<file path="config.mk">
export PLATFORM = ihp-sg13g2
export DESIGN_NAME = down_timer
export DESIGN_NICKNAME = d
export VERILOG_FILES = /design/src/rtl/down_timer.sv
export SDC_FILE = /design/constraint.sdc
export NUM_CORES = 1
export LEC_CHECK = 0
export BUFFER_PORTS_ARGS = -buffer_cell sg13g2_buf_2
export CAP_MARGIN = 20
export CORE_AREA = 30 30 93 96
export CTS_BUF_LIST = sg13g2_buf_4
export CTS_CLUSTER_DIAMETER = 150
export CTS_CLUSTER_SIZE = 6
export DETAILED_ROUTE_END_ITERATION = 16
export DIE_AREA = 0 0 123 126
export SLEW_MARGIN = 10
export SYNTH_ARGS = -nofsm -noshare
export SYNTH_HDL_FRONTEND = slang
export SYNTH_SLANG_ARGS = --single-unit
</file>
<file path="constraint.sdc">
create_clock -name clk -period 0.97 [get_ports clk]
set_clock_uncertainty 0.1 [all_clocks]
set_input_delay 0.194 -clock clk [delete_from_list [all_inputs] [get_ports clk]]
set_output_delay 0.194 -clock clk [all_outputs]
set_load 0.01 [all_outputs]
</file>
<file path="src/rtl/down_timer.sv">
// Loadable down-counter with IDLE/RUN/EXPIRE control and a one-cycle done pulse.
// Define DOWN_TIMER_RELOAD_EN to restart automatically from the last loaded value.
module down_timer #(
    parameter int WIDTH = 4
) (
    input  logic             clk,
    input  logic             rstn,
    input  logic             clr,
    input  logic             load_valid,
    output logic             load_ready,
    input  logic [WIDTH-1:0] load_value,
    input  logic             en,
    output logic [WIDTH-1:0] out,
    output logic             busy,
    output logic             done
);

    typedef enum logic [1:0] {
        S_IDLE   = 2'd0,
        S_RUN    = 2'd1,
        S_EXPIRE = 2'd2
    } state_t;

    state_t           r_state;
    state_t           w_next_state;
    logic [WIDTH-1:0] r_out;
    logic [WIDTH-1:0] w_next_out;
    logic             w_ready;
    logic             w_accept;

`ifdef DOWN_TIMER_RELOAD_EN
    logic [WIDTH-1:0] r_reload;
    logic [WIDTH-1:0] w_next_reload;
`endif

    assign w_ready    = (r_state != S_RUN);
    assign w_accept   = load_valid && w_ready;

    assign load_ready = w_ready;
    assign out        = r_out;
    assign busy       = (r_state == S_RUN);
    assign done       = (r_state == S_EXPIRE);

    always_comb begin
        w_next_state = r_state;
        w_next_out   = r_out;
`ifdef DOWN_TIMER_RELOAD_EN
        w_next_reload = r_reload;
`endif
        if (clr) begin
            w_next_state = S_IDLE;
            w_next_out   = '0;
`ifdef DOWN_TIMER_RELOAD_EN
            w_next_reload = '0;
`endif
        end else if (w_accept) begin
            w_next_out = load_value;
`ifdef DOWN_TIMER_RELOAD_EN
            w_next_reload = load_value;
`endif
            if (load_value != '0)
                w_next_state = S_RUN;
            else
                w_next_state = S_EXPIRE;
        end else begin
            unique case (r_state)
                S_IDLE: begin
                    w_next_state = S_IDLE;
                end
                S_RUN: begin
                    // a zero count in RUN is unreachable; treat it as expiry
                    if (en) begin
                        if (r_out > WIDTH'(1)) begin
                            w_next_out = r_out - WIDTH'(1);
                        end else begin
                            w_next_out   = '0;
                            w_next_state = S_EXPIRE;
                        end
                    end
                end
                S_EXPIRE: begin
`ifdef DOWN_TIMER_RELOAD_EN
                    if (r_reload != '0) begin
                        w_next_state = S_RUN;
                        w_next_out   = r_reload;
                    end else begin
                        w_next_state = S_IDLE;
                        w_next_out   = '0;
                    end
`else
                    w_next_state = S_IDLE;
                    w_next_out   = '0;
`endif
                end
                default: begin
                    w_next_state = S_IDLE;
                    w_next_out   = '0;
                end
            endcase
        end
    end

    always_ff @(posedge clk or negedge rstn) begin
        if (!rstn) begin
            r_state <= S_IDLE;
            r_out   <= '0;
        end else begin
            r_state <= w_next_state;
            r_out   <= w_next_out;
        end
    end

`ifdef DOWN_TIMER_RELOAD_EN
    always_ff @(posedge clk or negedge rstn) begin
        if (!rstn)
            r_reload <= '0;
        else
            r_reload <= w_next_reload;
    end
`endif

endmodule

</file>
**Word level (Yosys, flattened, before mapping)**

Cells that the tools add are included.

- Register bits: 6
- Input port bits: 9
- Output and inout port bits: 7
- Logic and storage cells: 26

- Add/subtract/negate cells: 1
- Order comparisons: 1
- Equality and inequality tests: 6
- Mux-type cells: 11
- Reductions and logical operators: 5

Operators with widths:

| operator | number |
|---|---|
| 4-bit 2-to-1 mux | 4 |
| 2-bit 2-to-1 mux | 6 |
| 4-bit one-hot mux with 2 select lines | 1 |
| 4-bit by 1-bit > comparator with 1-bit output (second input constant) | 1 |
| 4-bit by 3-bit inequality test with 1-bit output (second input constant) | 1 |
| 4-bit inequality test (second input constant) | 1 |
| 2-bit AND reduction | 2 |
| 4-bit nonzero test | 1 |
| 4-bit by 1-bit subtractor with 4-bit output (second input constant) | 1 |
| 3-bit inequality test (second input constant) | 1 |
| 2-bit by 1-bit == test with 1-bit output (second input constant) | 1 |
| 2-bit == test (second input constant) | 1 |
| 2-bit zero test | 1 |
| 2-bit by 1-bit inequality test with 1-bit output (second input constant) | 1 |
| 1-bit logical AND | 1 |

**Logic depth before layout (Yosys ltp)**

Gate-level depths: netlist of the first run.

- Word-level depth: 6
- Depth in mapped cells: 5
- Depth with buffers taken out: 5

**Least setup slack after synthesis of the first run**

Ideal clock, no wire load.

- Path kind: register to register
- Start: reg r_state[0]
- End: reg r_out[0] (netlist: out[0])
- Library setup time: 0.125 ns
- Arrival time: 0.725 ns
- Required time: 0.745 ns
- Path slack: 0.020 ns
- Cell stages (with the launch flop): 6
- Path buffers: 0
- Clock period less this slack: 0.950 ns
- Cell sequence: dfrbpq_1 > nor2b_2 > inv_4 > nor3_2 > a221oi_1 > a21oi_1

- Cells in the longest elaborated chain, start to end: 4
- Elaborated cells between the ends (all ways): 10
- Those cells by class: eq/ne: 4; mux: 3; reduce/logical: 3

RTL lines:

| item | RTL line | RTL |
|---|---|---|
| start, declared | 24 | `state_t r_state;` |
| start signal, assigned | 108 | `r_state <= w_next_state;` |
| 2-bit by 1-bit == test with 1-bit output * | n/a |  |
| via busy | 14 | `output logic busy,` |
| 4-bit one-hot mux with 2 select lines | 66 | `unique case (r_state)` |
| 4-bit 2-to-1 mux | 56 | `end else if (w_accept) begin` |
| 4-bit 2-to-1 mux | 50 | `if (clr) begin` |
| end signal, assigned | 109 | `r_out <= w_next_out;` |
| end, declared | 26 | `logic [WIDTH-1:0] r_out;` |

The timed path passes the listed nets; every way through them passes the cells marked *.
A chain may end at the register's enable or synchronous reset.

**Worst setup path after layout of the first run**

- Start: reg r_state[0]
- End: out load_ready

- Cells in the longest elaborated chain, start to end: 1

RTL lines:

| item | RTL line | RTL |
|---|---|---|
| 2-bit by 1-bit inequality test with 1-bit output | 36 | `assign w_ready = (r_state != S_RUN);` |
| end, declared | 10 | `output logic load_ready,` |

No other way between the ends.

==> impl_results.md, run 1 <==
* Max cap viols at 0
* Total Die Area at 15500 µm²
* RSZ-0062 raised after global routing: true
* Normalized max-slew margin at 94.1%
* Crit share post-route at 104%
* Synth warn at 1
* Largest family of logic cells by synthesized area: simple AND/OR/NAND/NOR gates
* CTS tree: done
* Sequential power share at 51.2%
* Worst Hold Class: in2reg
* Cells after DPL at 71
* Non-filler cells, final at 83
* CTS clk-pin slew, worst paths at 0.03 ns
* Dpl hpwl at 1.70 mm
* Max-fanout violation count at 0
* Post-Route WL at 2.10 mm
* First-pass GRT wire length at 3.10 mm
* Synth top area cells: dfrbpq_1, nor3_1, a21oi_1
* Peak VDD IR at 2.79 mV
* Pre-CTS WS at -0.00621 ns
* Distinct cells, synth at 22
* CTS Buf Count at 3
* Slew @ Worst Pin at 0.147 ns
* Gr usage total at 1.91%
* Overflow after GRT at 0
* Switching Power at 0.169 mW
* Vias in the first global route at 502
* Post-synthesis xor/xnor area fraction at 0%
* Finished Core Util at 26.7%
* Drt drc at 0
* Initial antenna violation count at 0
* Worst reg-to-reg path cell count at 6
* Die H at 126 µm
* Placer Congestion at 0.505
* Sequential Area at 298 µm²
* Share of the synthesized area in the top cell type at 42.3%
* Largest net degree at the start of global routing at 7
* Gate power share at 26.6%
* DR vias at 494
* DR pass1 iterations at 4
* Syn avg cell area at 15.1 µm²
* Sequential area share after synthesis at 42.3%
* First-iteration detailed-routing DRC count at 69
* F_max at 994 MHz
* Post-synthesis simple-gate area fraction at 41.0%
* Worst Setup End Kind: output pin
* Final Hold Vio Count at 0
* Post-route ant nets at 0
* Critical path required time at 0.68 ns
* Post-DR wirelength/cell at 25.3 µm
* Sum of negative setup slack at -0.0804 ns
* TAP cells at 0
* Register bit total from synthesis at 6
* Violated checks: negative setup slack
* Final Max Slew Viols at 0
* CP arrival at 0.71 ns
* Compound-gate portion of the synthesized area at 13.6%
* Leading area contributor after synthesis: dfrbpq_1
* Fill count at 295
* Worst Setup Path Type: reg2out
* Worst-Skew Late Latency at 0.16 ns
* Root Buffer: buf_4
* Initial cell density of the core at 17.3%
* Core area at 4010 µm²
* Int Pwr at 0.591 mW
* Crit path max fanout at 4
* Mapped cell area at 695 µm²
* Pleak at 186 nW
* Final instance area at 1070 µm²
* Share of cells above drive strength 1 at 37.3%
* Layout area overhead at 54.0%
* Hold Path Depth at 3
* I/O Pins at 16
* Clk sinks at 6
* Area of the multi-input gates at 394 µm²
* Layout Nets at 94
* Clock Power Share at 22.2%
* Multiplexer area fraction after synthesis at 0%
* Power Density at 710 nW/µm²
* Longest Clk Path Bufs at 2
* Final setup viols at 4
* Status: finished with violations
* PortBufs at 15
* Crit start category: flop
* Final worst path period need at 1.01 ns
* Sw Ratio at 22.3%
* Rows at 17
* N_diodes at 0
* Syn nets at 55
* Worst setup margin at -0.0364 ns
* Mapped Cells at 46
* H-tree depth at 1
* Drt via density at 5.95
* Die X at 123 µm
* DP Area at 913 µm²
## worst max-delay path, stage by stage, from the launching register on
cell and delay [ns]:
dfrbpq_2 0.19, nor2b_2 0.15, inv_4 0.06, buf_1 0.08, buf_2 0.09
## metal layers
metal	share of wire [%]	vias to the layer above	wire length [µm]	GRT usage [%]
Metal1	-	247	-	-
Metal2	43	229	898	4.00
Metal3	53	18	1120	3.67
Metal4	4.0	0	84	0
Metal5	0	-	0	0
## state kept, by name, indices dropped and copies added, names as in the netlist
| signal | count |
|---|---|
| out | 4 |
| r_state | 2 |
## cell families after synthesis
family,Yosys count
AO/OA/AOI/OAI,9
buffers and inverters,3
flip-flops,6
AND/OR/NAND/NOR,28
## stage by stage
stage / hold WS, ns / total power [mW]
global placement: 0.253 / 0.549
CTS: 0.136 / 0.743
global route: 0.139 / 0.806
finish: 0.146 / 0.760
floorplan: 0.150 / 0.468
detailed placement: 0.258 / 0.552
## power groups by stage
stage / Clock [mW] / Sequential (mW) / Combinational, mW
floorplan: 0 / 0.391 / 0.0765
global placement: 0 / 0.390 / 0.159
detailed placement: 0 / 0.390 / 0.162
CTS: 0.175 / 0.389 / 0.179
global route: 0.189 / 0.392 / 0.225
finish: 0.169 / 0.389 / 0.202
## cell type report
type                            count  share of cell area (%)
Clock buffer                        3                    4.07
Inverter                            3                    2.03
Multi-Input combinational cell     37                    36.8
Sequential cell                     6                    27.8
Timing Repair Buffer               34                    29.3
## cell usage in the layout (no fill, tap or decap)
cell type,n
a21oi_1,4
a221oi_1,2
a22oi_1,1
and3_2,1
buf_1,16
buf_2,15
buf_4,4
buf_8,2
dfrbpq_1,4
dfrbpq_2,2
inv_1,2
inv_4,1
nand2_1,2
nand2b_1,3
nand3_1,3
nand3b_1,1
nand4_1,1
nor2_1,3
nor2b_1,2
nor2b_2,1
nor3_1,3
nor3_2,3
nor4_2,1
o21ai_1,2
or2_1,2
or2_2,1
or4_1,1
## repair_timing
item / in CTS / in global routing
hold buffers: 0 / 0
setup buffers: 7 / 3
pin swaps: 2 / 6
cloned: 0 / 0
gates resized for setup: 3 / 5
setup endpoints to repair: 4 / 8
## synthesized netlist by cell type
library cell,count
nor3_1,5
inv_4,1
nand2b_1,3
a22oi_1,1
or2_2,1
nor2b_1,2
inv_1,2
nor4_2,1
or4_1,1
nor3_2,1
nand3b_1,1
and3_1,1
a221oi_1,2
nand2_1,2
nand4_1,1
a21oi_1,4
nor2_1,3
o21ai_1,2
nor2b_2,1
dfrbpq_1,6
or2_1,2
nand3_1,3
## final timing paths
path	to	slack (ns)	startpoint
setup / recovery	load_ready	-0.04	r_state[0]
hold / removal	out[2]	0.15	load_value[2]
setup reg to reg	out[0]	-0.02	r_state[0]
max in group asynchronous	out[2]	0.59	rstn
hold reg to reg	out[3]	0.27	r_state[1]
min in group asynchronous	r_state[0]	0.16	rstn
Power figures use the tool's default switching activity.
==> inputs of run 2 (changes only) <==
ABC_AREA = 1   (was not set)
==> impl_results.md, run 2 <==
* Status: finished clean
* Most numerous cell in the Yosys netlist: nand2_1
* Power Density at 911 nW/µm²
* Max FFs per register at 4
* Final setup viols at 0
* Leading area contributor after synthesis: dfrbpq_1
* CP arrival at 0.67 ns
* Non-filler cells, final at 81
* Dpl hpwl at 1.61 mm
* Initial cell density of the core at 18.1%
* Total Die Area at 15500 µm²
* Final Hold Vio Count at 0
* Overflow after GRT at 0
* WHS at 0.165 ns
* Syn nets at 67
* Mapped Cells at 58
* CTS Buf Count at 3
* Worst-Skew Late Latency at 0.16 ns
* Normalized max-slew margin at 92.2%
* Synth top area cells: dfrbpq_1, nand2_1, nand3_1
* Post-route ant nets at 0
* Post-DR wirelength/cell at 23.7 µm
* Initial antenna violation count at 0
* Largest net degree at the start of global routing at 8
* Longest Clk Path Bufs at 2
* Post-Route WL at 1.92 mm
* Crit start category: flop
* Slew @ Worst Pin at 0.196 ns
* Distinct cells, synth at 17
* DR pass1 iterations at 3
* First-pass GRT wire length at 2.93 mm
* RSZ-0062 raised after global routing: true
* CTS clk-pin slew, worst paths at 0.03 ns
* Max cap viols at 0
* Total power at 0.908 mW
* H-tree depth at 1
* Critical path required time at 0.68 ns
* Post-CTS Hold Buffers at 0
* I/O Pins at 16
* Worst Hold Class: in2async
* Share of cells above drive strength 1 at 35.8%
* First-iteration detailed-routing DRC count at 49
* Register bit total from synthesis at 6
* Metal4 routed WL at 30 µm
* Final worst path period need at 0.960 ns
* Die X at 123 µm
* DR WL Metal3 at 682 µm
* Share of the synthesized area in the top cell type at 40.4%
* Most frequent cells in the layout: nand2_1, buf_2, nand3_1
* N_diodes at 0
* Cells after DPL at 74
* Final instance area at 996 µm²
* Drt via density at 5.46
* CTS tree: done
* Syn avg cell area at 12.5 µm²
* DR vias at 442
* DP Area at 873 µm²
* PortBufs at 15
* Synth top cells by count: nand2_1, nand3_1, dfrbpq_1
* Layout Nets at 92
* Placer Congestion at 0.484
* Peak VDD IR at 2.97 mV
* Worst Setup Path Type: reg2out
* Leading cell type in the layout, fill and taps excluded: nand2_1
* Worst Setup End Kind: output pin
* Clk sinks at 6
* Die H at 126 µm
* Top_reg_cell synth: dfrbpq_1
* F_max at 1040 MHz
* Core area at 4010 µm²
* TAP cells at 0
* Vias in the first global route at 426
* Root Buffer: buf_4
* Sum of negative setup slack at 0 ns
* Final Max Slew Viols at 0
* Gr usage total at 1.79%
* Crit share post-route at 99.0%
* Rows at 17
* Crit path max fanout at 5
* Layout area overhead at 36.9%
* Mapped cell area at 728 µm²
* Sequential area share after synthesis at 40.4%
* Max-fanout violation count at 0
* Pleak at 192 nW
* Drt drc at 0
* Metal2 Wirelength at 1.20 mm
* Synth warn at 1
[run 2: changes by cell type after synthesis, sizes merged, moves of 2 or more]
cell	before	now
nand2	2	22
nand3	3	7
nor3	6	2
or2	3	0
a221oi	2	0
nor2	3	5
[run 2: cell type report]
type                       instances  area [µm²]
sequential                         6         298
fill                             289        3010
multi-input combinational         48         425
inverter                           4        27.2
clock buffer                       3        43.5
timing repair buffer              20         203
[run 2: through the flow]
stage,setup WS (ns),utilization [%]
floorplan,0.0877,-
global placement,0.0533,21.8
detailed placement,0.0115,21.8
CTS,0.00444,23.6
global route,-0.0510,24.8
finish,0.00981,24.8
[run 2: path summary, 6_finish.rpt]
check	start	endpoint	slack [ns]	cells after the start
worst min register to register	out[2]	out[2]	0.23	2
worst max register to register	r_state[1]	out[1]	0.02	7
max in group asynchronous	rstn	out[1]	0.58	1
min in group clk	load_value[3]	r_state[1]	0.17	4
worst min-delay path	rstn	out[0]	0.16	1
worst max-delay path	r_state[1]	load_ready	0.01	4
[run 2: metal layers]
metal	up-vias	track usage, %	share of wire, %
Metal3	16	2.48	36
Metal5	-	0	0
Metal4	0	0	1.6
Metal1	242	-	-
Metal2	184	5.02	63
[run 2: worst max-delay path, stage by stage (launching register included)]
cell	delay (ns)
dfrbpq_2	0.19
inv_4	0.03
nand2_2	0.11
buf_8	0.11
buf_8	0.07
[run 2: cell families (layout without fill, tap and decap cells)]
kind of cell | after synthesis | in the layout | share of synthesized area (%)
compound gates | 5 | 5 | 6.48
xor+xnor | 1 | 1 | 2.00
buf+inv | 4 | 27 | 3.74
flops | 6 | 6 | 40.4
simple gates | 42 | 42 | 47.4
[run 2: timing repair]
item / in CTS / in global routing
endpoints found under the setup margin: 1 / 8
setup buffers: 2 / 2
cloned: 0 / 0
gates resized for setup: 1 / 7
pin swaps: 0 / 7
[run 2: report_power, final]
part	switching, mW	internal [mW]
logic	0.160	0.141
registers	0.0318	0.409
clock network	0.0539	0.112
==> inputs of run 3 (changes only) <==
==> constraint.sdc (replaced) <==
create_clock -name clk -period 0.97 [get_ports clk]
set_clock_uncertainty 0.1 [all_clocks]
set_input_delay 0.291 -clock clk [delete_from_list [all_inputs] [get_ports clk]]
set_output_delay 0.291 -clock clk [all_outputs]
set_load 0.01 [all_outputs]
==> impl_results.md, run 3 (synthesis gave the netlist of run 2 again) <==
* Layout area overhead at 38.4%
* Post-route ant nets at 0
* DR WL Metal3 at 749 µm
* Worst Setup Path Type: reg2reg
* H-tree depth at 1
* First-pass GRT wire length at 2.94 mm
* DR top layer: Metal4
* Final instance area at 1010 µm²
* Most frequent cells in the layout: nand2_1, buf_2, buf_1
* Overflow after GRT at 0
* Int Pwr at 0.656 mW
* I/O Pins at 16
* First-iteration detailed-routing DRC count at 24
* N_diodes at 0
* Metal2 Wirelength at 1.13 mm
* Longest Clk Path Bufs at 2
* Worst Setup End Kind: flop
* Max cap viols at 0
* Root Buffer: buf_4
* Worst Hold Class: reg2reg
* Gate power share at 32.7%
* Clock Power Share at 18.7%
* Power Density at 899 nW/µm²
* Initial antenna violation count at 0
* Total Die Area at 15500 µm²
* Rows at 17
* Placer Congestion at 0.481
* Worst reg-to-reg path cell count at 8
* Peak VDD IR at 2.98 mV
* Final setup viols at 5
* Largest net degree at the start of global routing at 8
* DR vias at 465
* Sequential power share at 48.6%
* Most used cell, CP: nand2_1
* Slew @ Worst Pin at 0.196 ns
* Crit share post-route at 102%
* Worst setup margin at -0.0228 ns
* Post-Route WL at 1.98 mm
* Share of cells above drive strength 1 at 31.8%
* Post-DR wirelength/cell at 23.3 µm
* Gr usage total at 1.82%
* Hold Path Depth at 2
* Switching Power at 0.249 mW
* Pleak at 190 nW
* DR pass1 iterations at 4
* Status: finished with violations
* Worst-Skew Late Latency at 0.16 ns
* Area of the multi-input gates at 414 µm²
* RSZ-0062 raised after global routing: true
* Worst path depth at 8
* Initial cell density of the core at 18.1%
* DP Area at 893 µm²
* Clk sinks at 6
* Critical path required time at 0.91 ns
* Leading cell type in the layout, fill and taps excluded: nand2_1
* Drt drc at 0
* TAP cells at 0
* CTS tree: done
* Max-fanout violation count at 0
* PortBufs at 15
* Slowest-stage cell, CP: dfrbpq_2
* CP arrival at 0.93 ns
* Fill count at 292
* Crit path max fanout at 7
* Cell family with most CP delay: simple AND/OR/NAND/NOR gates
* Final Hold Vio Count at 0
* Sw Ratio at 27.5%
* Die H at 126 µm
* Crit start category: flop
* CTS clk-pin slew, worst paths at 0.03 ns
* Post-CTS Hold Buffers at 0
* F_max at 1010 MHz
* Final worst path period need at 0.993 ns
* CTS Buf Count at 3
* Bufs and invs on worst path at 2
* Core area at 4010 µm²
* Dpl hpwl at 1.63 mm
* Violated checks: negative setup slack
* Final Max Slew Viols at 0
* Finished Core Util at 25.1%
* Normalized max-slew margin at 92.2%
* Max FFs per register at 4
* CP cell instances: inv_4 > nand2_2 > buf_4 > nor2_2 > nand3_1 > nand2_1 > nand2_1 > nand2_1
* Vias in the first global route at 458
* Drt via density at 5.47
* Worst path max stage delay at 0.19 ns
* Metal4 routed WL at 102 µm
* Die X at 123 µm
* Sequential Area at 298 µm²
* Layout Nets at 96
==> run 3: cell types whose count changed in the layout (fill, tap and decap cells not counted), sizes merged <==
cell	before	now
buf	23	27
==> run 3: worst paths after layout <==
check	start	endpoint	slack, ns
setup / recovery	r_state[1]	out[2]	-0.02
max in group asynchronous	rstn	out[3]	0.49
min in group asynchronous	rstn	r_state[0]	0.26
setup reg to reg	r_state[1]	out[2]	-0.02
hold reg to reg	out[3]	out[3]	0.23
hold / removal	out[3]	out[3]	0.23
==> run 3: power groups by stage <==
stage                     Combinational (mW)  Sequential (mW)  Clock (mW)
final                                  0.296            0.440       0.169
after global routing                   0.334            0.446       0.183
after CTS                              0.295            0.438       0.172
after detailed placement               0.256            0.439           0
after global placement                 0.248            0.438           0
after floorplan                        0.138            0.441           0
==> run 3: timing repair <==
| item | CTS | global route |
|---|---|---|
| gates cloned | 0 | 0 |
| gates resized for setup | 4 | 1 |
| pin swaps | 1 | 3 |
| setup buffers | 4 | 2 |
| setup endpoints to repair | 2 | 9 |
==> run 3: final cells by class <==
cell class,count,share of cell area [%]
inverter,4,2.88
sequential,6,29.5
timing repair buffer,24,22.2
clock buffer,3,4.32
multi-input combinational,48,41.1
==> run 3: per-stage QoR <==
step / total power [mW] / setup TNS, ns / hold slack [ns] / worst slack, ns / std cells
floorplan: 0.579 / 0 / 0.209 / 0.0877 / 58
global placement: 0.686 / -0.0674 / 0.202 / -0.0437 / 77
detailed placement: 0.696 / -0.155 / 0.216 / -0.0847 / 77
CTS: 0.905 / -0.0776 / 0.231 / -0.0266 / 84
global route: 0.963 / -0.566 / 0.262 / -0.119 / 85
finish: 0.905 / -0.0613 / 0.227 / -0.0228 / 85
==> run 3: tightest hold or removal path, delay by kind of cell (launching register included) <==
family                 cells  cell delay, ns
buffers and inverters      1            0.05
DFF                        1            0.18
AOI/OAI and AO/OA          1            0.06
==> run 3: routing by layer <==
metal / GRT usage [%] / up-vias
Metal4: 0 / 0
Metal5: 0 / -
Metal2: 5.08 / 197
Metal3: 2.52 / 19
Metal1: - / 249
